**config.mk**
```make
export PLATFORM = asap7
export DESIGN_NAME = pc_sequencer
export DESIGN_NICKNAME = d
export VERILOG_FILES = /design/src/rtl/pc_sequencer.sv
export SDC_FILE = /design/constraint.sdc
export NUM_CORES = 1
export LEC_CHECK = 0
export BUFFER_PORTS_ARGS = -buffer_cell BUFx2_ASAP7_75t_R
export CORE_MARGIN = 2
export CORE_UTILIZATION = 41
export CORNER = TC
export CTS_CLUSTER_SIZE = 10
export DETAILED_ROUTE_END_ITERATION = 16
export GPL_ROUTABILITY_DRIVEN = 0
export PLACE_DENSITY = 0.76
export SYNTH_ARGS = -nofsm -noshare
export SYNTH_HDL_FRONTEND = slang
export SYNTH_SLANG_ARGS = --single-unit
export TNS_END_PERCENT = 1
```
**constraint.sdc**
```tcl
# times in ps, capacitances in fF
create_clock -name clk -period 366 [get_ports clk]
set_input_delay 73.2 -clock clk [delete_from_list [all_inputs] [get_ports clk]]
set_output_delay 73.2 -clock clk [all_outputs]
set_load 2 [all_outputs]
```
**src/rtl/pc_sequencer.sv**
```systemverilog
// Fetch/issue sequencer that drives the next-PC value of an external ProgramCounter.
// It handles fetch handshakes with a timeout, decode stalls, jump/branch redirects and traps.
module pc_sequencer #(
  parameter logic [31:0] RESET_VECTOR = 32'h0000_0000,
  parameter logic [31:0] TRAP_VECTOR  = 32'h0000_0100,
  parameter int unsigned MAX_WAIT     = 8
) (
  input  logic        clk,
  input  logic        reset,
  input  logic [31:0] PC,
  output logic [31:0] PCNext,
  output logic        imem_req,
  input  logic        imem_ack,
  output logic        instr_valid,
  input  logic        stall,
  input  logic        jump,
  input  logic [31:0] jump_target,
  input  logic        branch_taken,
  input  logic [31:0] branch_target,
  input  logic        trap_req,
  output logic        trap_active,
  output logic [1:0]  trap_cause,
  output logic [31:0] trap_pc
);

  typedef enum logic [2:0] {
    ST_BOOT  = 3'd0,
    ST_FETCH = 3'd1,
    ST_WAIT  = 3'd2,
    ST_ISSUE = 3'd3,
    ST_TRAP  = 3'd4
  } state_t;

  localparam logic [7:0] MAX_WAIT_C   = 8'(MAX_WAIT);
  localparam logic [1:0] CAUSE_EXT    = 2'b01;
  localparam logic [1:0] CAUSE_ALIGN  = 2'b10;
  localparam logic [1:0] CAUSE_TMOUT  = 2'b11;

  state_t      state_q, state_d;
  logic [7:0]  wait_cnt_q, wait_cnt_d;
  logic [1:0]  trap_cause_q, trap_cause_d;
  logic [31:0] trap_pc_q, trap_pc_d;

  logic [31:0] pc_next_s;
  logic        imem_req_s;
  logic        instr_valid_s;
  logic        trap_active_s;
  logic        redir_sel_s;
  logic [31:0] redir_tgt_s;
  logic        redir_misaligned_s;

  // Jump outranks branch when both are asserted.
  assign redir_sel_s        = jump | branch_taken;
  assign redir_tgt_s        = jump ? jump_target : branch_target;
  assign redir_misaligned_s = |redir_tgt_s[1:0];

  // Next-state, trap capture and output decode.
  always_comb begin
    state_d       = state_q;
    wait_cnt_d    = wait_cnt_q;
    trap_cause_d  = trap_cause_q;
    trap_pc_d     = trap_pc_q;
    pc_next_s     = PC;
    imem_req_s    = 1'b0;
    instr_valid_s = 1'b0;
    trap_active_s = 1'b0;
    if (reset) begin
      state_d      = ST_BOOT;
      wait_cnt_d   = 8'd0;
      trap_cause_d = 2'b00;
      trap_pc_d    = 32'h0000_0000;
      pc_next_s    = RESET_VECTOR;
    end else begin
      case (state_q)
        ST_BOOT: begin
          pc_next_s = RESET_VECTOR;
          state_d   = ST_FETCH;
        end
        ST_FETCH: begin
          imem_req_s = 1'b1;
          if (imem_ack) begin
            state_d = ST_ISSUE;
          end else begin
            state_d    = ST_WAIT;
            wait_cnt_d = 8'd1;
          end
        end
        ST_WAIT: begin
          imem_req_s = 1'b1;
          if (imem_ack) begin
            state_d = ST_ISSUE;
          end else if (wait_cnt_q == MAX_WAIT_C) begin
            state_d      = ST_TRAP;
            trap_cause_d = CAUSE_TMOUT;
            trap_pc_d    = PC;
          end else begin
            wait_cnt_d = wait_cnt_q + 8'd1;
          end
        end
        ST_ISSUE: begin
          instr_valid_s = 1'b1;
          if (stall) begin
            state_d = ST_ISSUE;
          end else if (trap_req) begin
            state_d      = ST_TRAP;
            trap_cause_d = CAUSE_EXT;
            trap_pc_d    = PC;
          end else if (redir_sel_s) begin
            if (redir_misaligned_s) begin
              state_d      = ST_TRAP;
              trap_cause_d = CAUSE_ALIGN;
              trap_pc_d    = PC;
            end else begin
              pc_next_s = redir_tgt_s;
              state_d   = ST_FETCH;
            end
          end else begin
            pc_next_s = PC + 32'd4;
            state_d   = ST_FETCH;
          end
        end
        ST_TRAP: begin
          pc_next_s     = TRAP_VECTOR;
          trap_active_s = 1'b1;
          state_d       = ST_FETCH;
        end
        default: begin
          pc_next_s = RESET_VECTOR;
          state_d   = ST_BOOT;
        end
      endcase
    end
  end

  // State, wait counter and trap record registers.
  always_ff @(posedge clk) begin
    if (reset) begin
      state_q      <= ST_BOOT;
      wait_cnt_q   <= 8'd0;
      trap_cause_q <= 2'b00;
      trap_pc_q    <= 32'h0000_0000;
    end else begin
      state_q      <= state_d;
      wait_cnt_q   <= wait_cnt_d;
      trap_cause_q <= trap_cause_d;
      trap_pc_q    <= trap_pc_d;
    end
  end

  assign PCNext      = pc_next_s;
  assign imem_req    = imem_req_s;
  assign instr_valid = instr_valid_s;
  assign trap_active = trap_active_s;
  assign trap_cause  = trap_cause_q;
  assign trap_pc     = trap_pc_q;

endmodule
```
# After elaboration in Yosys (flattened, before gate mapping)
# Cells that the tools add are included.
[classes] addsub=2 muxes=39 bitwise_logic=1 eq_ne=13 reduce_logical=8
[ops] op="32-bit 2-to-1 mux" count=12
[ops] op="32-bit one-hot mux with 3 select lines" count=1
[ops] op="32-bit one-hot mux with 2 select lines" count=1
[ops] op="32-bit by 3-bit adder with 32-bit output (second input constant)" count=1
[ops] op="8-bit 2-to-1 mux" count=3
[ops] op="3-bit 2-to-1 mux" count=6
[ops] op="8-bit one-hot mux with 2 select lines" count=1
[ops] op="2-bit 2-to-1 mux" count=6
[ops] op="3-bit one-hot mux with 4 select lines" count=1
[ops] op="2-bit != test (second input constant)" count=5
[ops] op="3-bit != test (second input constant)" count=3
[ops] op="8-bit by 1-bit adder with 8-bit output (second input constant)" count=1
[ops] op="8-bit by 4-bit equality test with 1-bit output (second input constant)" count=1
[ops] op="1-bit 2-to-1 mux" count=7
[ops] op="3-bit by 2-bit equality test with 1-bit output (second input constant)" count=2
[ops] op="6-bit AND reduction" count=1
[ops] op="2-bit OR reduction" count=3
[ops] op="2-bit one-hot mux with 2 select lines" count=1
[ops] op="4-bit AND reduction" count=1
[ops] op="2-bit nonzero test" count=2
[ops] op="3-bit by 1-bit equality test with 1-bit output (second input constant)" count=1
[ops] op="3-bit equality test (second input constant)" count=1
[ops] op="3-bit zero test" count=1
[ops] op="1-bit OR" count=1
[totals] in_bits=103 reg_bits=45 wordCells=67

# Logic depth before layout (Yosys ltp)
# Gate-level depths: netlist (run 1).
[logic_depth] ltp_word=8 mapped_depth=8 depth_no_buf=7

# Worst setup path before layout (run 1)
# Ideal clock, no wire load.
[synth_timing] kind="input -> output" startpoint="input port PC[11]" endpoint="output port PCNext[30]" cell_stages=7 setup_slack_ps=-16.0 n_path_buf=1 arrival_ps=308.8 required_time_ps=292.8 path_cell_list="BUFx6f > AND4x2 > AND4x2 > AND3x1 > AND5x1 > XOR2x1 > AO222x2"
[synth_between] elab_chain_len=6
[synth_lines] element="from (decl)" line_no="10" source="input logic [31:0] PC,"
[synth_lines] element="32-bit by 3-bit adder with 32-bit output" line_no="118" source="pc_next_s = PC + 32'd4;"
[synth_lines] element="32-bit 2-to-1 mux" line_no="108" source="end else if (redir_sel_s) begin"
[synth_lines] element="32-bit 2-to-1 mux" line_no="104" source="end else if (trap_req) begin"
[synth_lines] element="32-bit 2-to-1 mux" line_no="102" source="if (stall) begin"
[synth_lines] element="32-bit one-hot mux with 3 select lines" line_no="74" source="case (state_q)"
[synth_lines] element="32-bit 2-to-1 mux" line_no="67" source="if (reset) begin"
[synth_lines] element="to (decl)" line_no="11" source="output logic [31:0] PCNext,"
# No other way between the ends.

# Final worst setup path (run 1)
[layout_timing] startpoint="input port PC[10]" endpoint="output port PCNext[27]"
# Same word-level chain as after synthesis.

==> results.toml, run 1 <==
[logic_synthesis]
synth_top_area_share_pct = 21.5
netlist_top_cells_area = "DFFHQNx1, OA211x2, AO21x1"
yosys_warnings = 1
synth_top_area_cell = "DFFHQNx1"
ys_ff_latch = 45
synthesis.nets = 647
ys_types = 41
synth_cells = 544
syn-cell-area_sq_um = 60.9
yosysSeqAreaShare_pct = 21.5
avgSynthCellArea_sq_um = 0.112

[run_status]
violations = "setup timing"
status = "finished with violations"

[floorplan]
rows = 44
core-area_sq_um = 144
die_w_microns = 16.2
die_area_sq_um = 262
initial_utilization_pct = 42.4
ios = 172
die_y_microns = 16.2

[timing]
setup_viol = 28
drv_slew = 0
period_share_pct = 110
rsz0062_at_grt = "true"
slew-limit-headroom_pct = 72.8
hold_viol_final = 0
max_slew.worst_pin.slew_ps = 87.1
min_period_ps = 402
max_freq_mhz = 2490
fin_skew_ps = 3.37
setup_slack_ps = -35.8
hold-worst-slack_ps = 42.2

[critical_path]
arrival_ps = 329
setup.worst_path.start = "PC[10]"
crit_path_start_kind = "primary input"
r2r-start = "wait_cnt_q[0]$_SDFFE_PP0P_"
critical_path.max_fanout = 4
cp.required_ps = 293
path_class = "in2out"
end_kind = "output port"

[cells_and_area]
syn2layout_area_growth_pct = 38.0
drive_above_1_share_pct = 54.5
diodes = 0
final_nets = 877

[detailed_routing]
wl_m4_microns = 341
drt_pass1_iterations = 4
m2Wirelength_microns = 651
num_vias = 6210
totalWireLength_microns = 2050
m3RoutedLength_microns = 912
via_per_inst = 7.20
drc = 0
final_antenna_net_count = 0
wl_per_cell_microns = 2.37
drtIter0Drc = 202

[power_and_ir_drop]
p_leak_nw = 84.3
powerDensity_nw_per_um2 = 7790
ir_drop_v = 0.00240

[global_route]
gr-total-overflow = 0
grt_pass1_wl_microns = 3110
grt_pass1_vias = 5918
globalRouteTotalUtil_pct = 9.15
grt_max_degree = 31

[min_path]
holdCritPathClass = "in2reg"
hold_start = "PC[7]"

[placed_design]
dp_hpwl_microns = 1720
port_buffers = 171
pre_cts_ws_ps = -40.9

[clock_tree]
cts_buffers = 5
htree_levels = 2
cts.clk_slew.worst_paths_ps = 28
clock_latency_ps = 57
cts_tree = "built"
hold_buffers = 0
clk_path_buf_depth = 2
clockRootBuffer = "BUFx4"
cts_sinks = 45

[flow_run]
drv_cap = 0
## sequential cells by signal, indices dropped and copies added (netlist names)
signal / cells
trap_cause: 2
trap_pc: 32
wait_cnt_q: 8
state_q: 3
## worst max-delay path: stages
cell and delay [ps]:
BUFx3 14, AND4x1 41, AND4x2 43, AND3x1 32, AND4x1 34, XOR2x2 28
AO222x2 42, BUFx6f 19
## metrics by stage
step / util [%] / cells / power [mW] / instance area (sq um) / setup TNS, ps
2_1_floorplan: - / 544 / 0.441 / 61.2 / -33.7
3_3_place_gp: 56.3 / 853 / 0.555 / 80.9 / -543
3_5_place_dp: 56.3 / 853 / 0.559 / 80.9 / -585
4_1_cts: 58.4 / 862 / 0.655 / 83.9 / -510
5_1_grt: 58.5 / 862 / 0.678 / 84.0 / -758
6_report: 58.5 / 862 / 0.655 / 84.0 / -537
## Yosys cell counts
| cell | count |
|---|---|
| INVx1 | 62 |
| AO21x1 | 53 |
| NAND2x1 | 53 |
| DFFHQNx1 | 45 |
| OA211x2 | 42 |
| AND2x2 | 41 |
| AND3x1 | 32 |
| BUFx2 | 24 |
| AO32x1 | 19 |
| AND4x1 | 17 |
| OR2x2 | 15 |
| OAI21x1 | 14 |
| OA21x2 | 13 |
| NOR2x1 | 12 |
| OR3x1 | 12 |
| AO22x1 | 9 |
| BUFx3 | 9 |
| XOR2x2 | 8 |
| AND4x2 | 7 |
| AOI21x1 | 7 |
| AND5x1 | 6 |
| AO221x1 | 6 |
| OR4x1 | 6 |
| AO222x2 | 5 |
| BUFx4f | 4 |
| AOI211x1 | 3 |
| AND5x2 | 2 |
| AO211x2 | 2 |
| BUFx6f | 2 |
| OAI22x1 | 2 |
| XOR2x1 | 2 |
| AND3x4 | 1 |
| AO31x2 | 1 |
| AO33x2 | 1 |
| AOI22x1 | 1 |
| INVx2 | 1 |
| NAND2x2 | 1 |
| NAND3x1 | 1 |
| NOR3x1 | 1 |
| OA22x2 | 1 |
| OR5x1 | 1 |
## cell usage in the layout, fill, tap and decap left out, types with 2 or more instances in the layout
cell,Yosys,layout
BUFx2,24,140
BUFx3,9,97
INVx1,62,59
AO21x1,53,52
NAND2x1,53,52
DFFHQNx1,45,43
OA211x2,42,42
AND2x2,41,39
AND3x1,32,29
BUFx6f,2,21
AO32x1,19,19
AND4x1,17,17
OR2x2,15,15
OAI21x1,14,14
OA21x2,13,13
OR3x1,12,12
NOR2x1,12,11
AO22x1,9,9
XOR2x2,8,8
AND4x2,7,7
AOI21x1,7,7
OR4x1,6,6
AO221x1,6,6
AND5x1,6,5
AO222x2,5,5
BUFx4,0,5
BUFx4f,4,5
INVx2,1,3
AND3x4,1,3
AND5x2,2,3
AOI211x1,3,3
AND2x4,0,2
XOR2x1,2,2
NAND2x2,1,2
AO211x2,2,2
OAI22x1,2,2
DFFHQNx2,0,2
## cell families after synthesis
| family | Yosys count | share of synthesized area [%] |
|---|---|---|
| buffers and inverters | 102 | 9.96 |
| flip-flops | 45 | 21.5 |
| AO/OA/AOI/OAI | 179 | 33.5 |
| AND/OR/NAND/NOR | 208 | 32.3 |
| XOR/XNOR | 10 | 2.68 |
## worst paths after layout
path | to | slack (ps) | cells past startpoint
worst max-delay path | PCNext[27] | -36 | 8
worst min-delay path | trap_pc[7]$_SDFFE_PP0P_ | 42 | 2
worst min register to register | trap_cause[1]$_SDFFE_PP0P_ | 60 | 1
worst max register to register | trap_pc[3]$_SDFFE_PP0P_ | 40 | 7
## final cells by class
cell class	instances	area, sq um
fill	769	59.7
multi-input combinational	397	42.4
timing repair buffer	262	22.4
sequential	45	13.2
inverter	63	2.83
tap	88	2.57
clock buffer	7	0.700
## per-layer routing
layer | share of wire (%) | global-route usage [%] | vias up
M6 | 0.098 | 0.117 | 2
M5 | 6.7 | 3.92 | 2
M4 | 17 | 5.29 | 112
M3 | 45 | 17.6 | 541
M7 | 0 | 0.0433 | -
M1 | - | - | 2426
M2 | 32 | 17.9 | 3127
## power breakdown
part           leakage, nW  internal, mW  total (mW)  switching [mW]
Combinational         73.4         0.193       0.374           0.181
Sequential            10.0         0.184       0.201          0.0171
Clock                0.801        0.0326      0.0801          0.0475
Total                 84.3         0.410       0.655           0.245
## repair_timing
action / 4_1_cts / 5_1_grt
setup endpoints to repair: 32 / 32
setup buffers: 2 / 0
resized for setup: 71 / 4
pin swaps: 28 / 8
No activity file was read; power rests on OpenSTA's default activity.
==> run 2, diff against run 1 <==
Settings changed: PLACE_DENSITY 0.76 to 0.67, SKIP_LAST_GASP set to 1, TNS_END_PERCENT 1 to 50.
==> run 2 against run 1 <==
Against the previous run: the run still ends with setup timing unresolved; final cell count rose by 1.4%; clock skew about the same; die area unchanged; sequential power is essentially flat; flip-flop and latch count unchanged; via count rose by 1.7%; global-route usage is essentially flat; setup slack improved by 5.4 ps; critical endpoint is now PCNext[30].
==> results.toml, run 2 (same netlist as run 1, synthesis figures left out) <==
[timing]
drv_slew = 0
setup_viol = 30
rsz0062_at_grt = "true"
hold-worst-slack_ps = 45.8
fin_setup_tns_ps = -455
max_freq_mhz = 2520
hold_viol_final = 0
fin_skew_ps = 3.40
max_slew.worst_pin.slew_ps = 109
min_period_ps = 396
setup_slack_ps = -30.4
slew-limit-headroom_pct = 65.9
period_share_pct = 108

[detailed_routing]
via_per_inst = 7.22
drc = 0
drtIter0Drc = 159
totalWireLength_microns = 2060
wl_per_cell_microns = 2.35
drt_pass1_iterations = 4
final_antenna_net_count = 0
num_vias = 6313

[floorplan]
die_w_microns = 16.2
die_y_microns = 16.2
initial_utilization_pct = 42.4
ios = 172
rows = 44
core-area_sq_um = 144
die_area_sq_um = 262

[critical_path]
cp.required_ps = 293
path_cells = "BUFx12f, AND4x2, AND4x2, AND3x1, AND5x1, XOR2x1, AO222x2, BUFx6f"
critical_path.max_fanout = 5
cpPeakStageDelay_ps = 45
setup.worst_path.start = "PC[12]"
arrival_ps = 323
crit_path_start_kind = "primary input"
crit_top_cell = "AND4x2"
crit_path_top_delay_cell = "AO222x2"
end_kind = "output port"
r2r-start = "wait_cnt_q[0]$_SDFFE_PP0P_"
path_class = "in2out"

[clock_tree]
hold_buffers = 0
cts_buffers = 5
clockRootBuffer = "BUFx4"
cts.clk_slew.worst_paths_ps = 24
cts_sinks = 45
cts_tree = "built"
clk_path_buf_depth = 2
clock_latency_ps = 57
htree_levels = 2

[cells_and_area]
design_area_sq_um = 85.5
largest_reg_flops = 32
drive_above_1_share_pct = 55.1
nFillCells = 766
final_util_pct = 59.5
diodes = 0
syn2layout_area_growth_pct = 40.5
final_common_cell = "BUFx2"
final_nets = 889
most-common-layout-cells = "BUFx2, BUFx3, INVx1, AO21x1, NAND2x1"

[global_route]
gr-total-overflow = 0
grt_max_degree = 34
grt_pass1_wl_microns = 3100
grt_pass1_vias = 5784
globalRouteTotalUtil_pct = 9.12

[placed_design]
port_buffers = 171
placed_area_sq_um = 80.9
pre_cts_ws_ps = -39.7
dp_hpwl_microns = 1740

[power_and_ir_drop]
ir_drop_v = 0.00228
powerDensity_nw_per_um2 = 7810
p_leak_nw = 86.7

[run_status]
status = "finished with violations"
violations = "setup timing"

[min_path]
hold_start = "reset"
holdCritPathClass = "in2reg"

[flow_run]
drv_cap = 0
[run 2: cell count changes in the layout (fill, tap and decap cells not counted), moves of 2 or more]
cell,change
DFFHQNx2,-2
DFFHQNx1,+2
BUFx3,+7
AND3x4,-2
BUFx6f,+3
BUFx12f,+2
[run 2: what timing repair did]
action                                  in CTS  in global routing
pin swaps                                   26                 15
endpoints found under the setup margin      30                 33
setup buffers                                7                  5
resized for setup                           60                 25
cloned                                       2                  0
[run 2: area by class of cell]
| cell class | instances | area [sq um] | area share, % |
|---|---|---|---|
| clock buffers | 7 | 0.700 | 0.818 |
| multi-input cells | 397 | 42.4 | 49.5 |
| flip-flops and latches | 45 | 13.1 | 15.3 |
| inverters | 63 | 2.83 | 3.31 |
| repair buffers | 273 | 23.9 | 28.0 |
| repair inverters | 1 | 0.0583 | 0.0682 |
| well taps | 88 | 2.57 | 3.00 |
[run 2: report_power, final]
group          switching [mW]  total, mW  internal, mW
Clock                  0.0438     0.0764        0.0325
Sequential             0.0166      0.200         0.183
Combinational           0.186      0.392         0.206
Total                   0.246      0.668         0.422
[run 2: per-layer routing]
| layer | up-vias | share of wire, % | wire length (microns) | GRT usage [%] |
|---|---|---|---|---|
| M1 | 2449 | - | - | - |
| M2 | 3220 | 35 | 728 | 19.9 |
| M3 | 530 | 43 | 884 | 16.9 |
| M4 | 114 | 15 | 307 | 3.99 |
| M5 | 0 | 6.6 | 135 | 3.86 |
| M6 | 0 | 0 | 0 | 0 |
| M7 | - | 0 | 0 | 0 |
[run 2: worst paths after layout]
kind	cells past startpoint	slack, ps	end
max	8	-30	PCNext[30]
min	3	46	trap_cause[1]$_SDFFE_PP0P_
max reg2reg	7	46	trap_pc[20]$_SDFFE_PP0P_
min reg2reg	1	59	trap_cause[1]$_SDFFE_PP0P_
[run 2: worst max-delay path, delay by kind of cell]
kind            cells  cell delay, ps
buf+inv             2              31
compound gates      1              45
xor+xnor            1              13
simple gates        4             159
[run 2: per-stage QoR]
| step | power, mW | instances |
|---|---|---|
| final | 0.668 | 874 |
| after floorplan | 0.441 | 544 |
| after global placement | 0.561 | 853 |
| after global routing | 0.691 | 874 |
| after CTS | 0.655 | 869 |
| after detailed placement | 0.563 | 853 |
==> run 3, diff against run 2 <==
==> constraint.sdc (replaced) <==
# times in ps, capacitances in fF
create_clock -name clk -period 366 [get_ports clk]
set_input_delay 36.6 -clock clk [delete_from_list [all_inputs] [get_ports clk]]
set_output_delay 36.6 -clock clk [all_outputs]
set_load 2 [all_outputs]
==> run 3 against run 2 <==
Against the previous run: the run now ends clean; via count shrank 3.2%; combinational power is 8.2% lower; flip-flop and latch count is the same; clock skew is 0.54 ps higher; critical path depth rose by 1; critical endpoint is now PCNext[21]; critical path type is now reg2out.
==> results.toml, run 3 (same netlist as run 1, synthesis figures left out) <==
[run_status]
status = "completed"

[timing]
fin_skew_ps = 3.94
setup_viol = 0
drv_slew = 0
max_freq_mhz = 2740
period_share_pct = 99.6
setup_slack_ps = 1.35
hold_viol_final = 0
min_period_ps = 365
slew-limit-headroom_pct = 65.6
max_slew.worst_pin.slew_ps = 110
rsz0062_at_grt = "true"

[floorplan]
core-area_sq_um = 144
ios = 172
rows = 44
die_y_microns = 16.2
initial_utilization_pct = 42.4
die_w_microns = 16.2
die_area_sq_um = 262

[clock_tree]
htree_levels = 2
clockRootBuffer = "BUFx4"
clk_path_buf_depth = 2
cts_buffers = 5
clock_latency_ps = 58
cts_sinks = 45
cts.clk_slew.worst_paths_ps = 26
cts_tree = "built"

[placed_design]
dp_hpwl_microns = 1650
port_buffers = 171
pre_cts_ws_ps = 18.3

[detailed_routing]
drt_pass1_iterations = 4
totalWireLength_microns = 2030
via_per_inst = 7.56
num_vias = 6112
final_antenna_net_count = 0
drc = 0
drtIter0Drc = 164
wl_per_cell_microns = 2.51

[global_route]
gr-total-overflow = 0
globalRouteTotalUtil_pct = 8.91
grt_pass1_vias = 5525
grt_max_degree = 51
grt_pass1_wl_microns = 3020

[min_path]
hold_start = "reset"
holdCritPathClass = "in2reg"

[critical_path]
end_kind = "output port"
critical_path.max_fanout = 7
r2r-start = "wait_cnt_q[0]$_SDFFE_PP0P_"
arrival_ps = 328
cp.required_ps = 329
crit_path_start_kind = "register"
setup.worst_path.start = "state_q[0]$_SDFFE_PP0P_"
path_class = "reg2out"

[power_and_ir_drop]
ir_drop_v = 0.00268
powerDensity_nw_per_um2 = 8280
p_leak_nw = 73.4
power.total_uw = 643

[cells_and_area]
diodes = 0
syn2layout_area_growth_pct = 27.5
largest_reg_flops = 32
final_common_cell = "BUFx2"
most-common-layout-cells = "BUFx2, INVx1, NAND2x1, AO21x1, DFFHQNx1"
final_nets = 824
drive_above_1_share_pct = 49.9

[flow_run]
drv_cap = 0
run 3: changes by cell type in the layout (fill, tap and decap cells not counted), moves of 2 or more:
cell     delta
INVx1       +2
NOR2x1      +2
BUFx12f     -3
NOR2x2      -2
INVx2       -3
BUFx2      +29
BUFx3      -71
BUFx4f      -5
BUFx6f     -16
AND3x2      -2
run 3: area by class of cell:
| cell class | count | area, sq um |
|---|---|---|
| repair buffers | 209 | 16.3 |
| clock buffers | 6 | 0.714 |
| fillers | 835 | 66.1 |
| well taps | 88 | 2.57 |
| inverters | 63 | 2.87 |
| flip-flops and latches | 45 | 13.1 |
| multi-input cells | 397 | 42.0 |
| clock inverters | 1 | 0.0729 |
run 3: power by group:
part	leakage [nW]	internal, mW	total (mW)	switching (mW)
Sequential	9.94	0.183	0.199	0.0155
Clock	0.981	0.0374	0.0842	0.0467
Combinational	62.4	0.179	0.360	0.181
run 3: worst max-delay path: stages (launching register included):
cell      delay, ps
DFFHQNx1         59
BUFx3            29
NOR2x1           20
NAND2x1          16
BUFx6f           24
AO21x1           31
INVx1            13
AND3x1           25
OA211x2          28
BUFx2            23
run 3: worst paths after layout:
kind	cells past startpoint	slack (ps)	endpoint
worst max-delay path	9	1	PCNext[21]
worst min-delay path	2	2	trap_cause[1]$_SDFFE_PP0P_
worst max register to register	7	22	trap_pc[20]$_SDFFE_PP0P_
worst min register to register	1	61	trap_cause[1]$_SDFFE_PP0P_
run 3: timing repair:
item | 4_1_cts | 5_1_grt
setup buffers | 2 | 7
endpoints found under the setup margin | 14 | 18
resized for setup | 5 | 13
pin swaps | 0 | 3
hold buffers | 0 | 0
hold endpoints to repair | 0 | 0
run 3: stage by stage:
| stage | setup TNS, ps | instances | hold slack [ps] | cell area, sq um | util [%] |
|---|---|---|---|---|---|
| after floorplan | 0 | 544 | 56.0 | 60.9 | - |
| after global placement | 0 | 793 | 59.5 | 75.3 | 52.4 |
| after detailed placement | 0 | 793 | 60.3 | 75.3 | 52.4 |
| after CTS | -4.54 | 802 | 0.751 | 76.5 | 53.2 |
| after global routing | -15.5 | 809 | 2.35 | 77.6 | 54.0 |
| final | 0 | 809 | 2.33 | 77.6 | 54.0 |
run 3: per-layer routing:
layer | routed length, microns | track usage [%] | up-vias
M4 | 358 | 5.41 | 113
M7 | 0 | 0 | -
M6 | 0 | 0 | 0
M2 | 715 | 19.6 | 3103
M5 | 129 | 3.41 | 2
M1 | - | - | 2320
M3 | 828 | 15.5 | 574
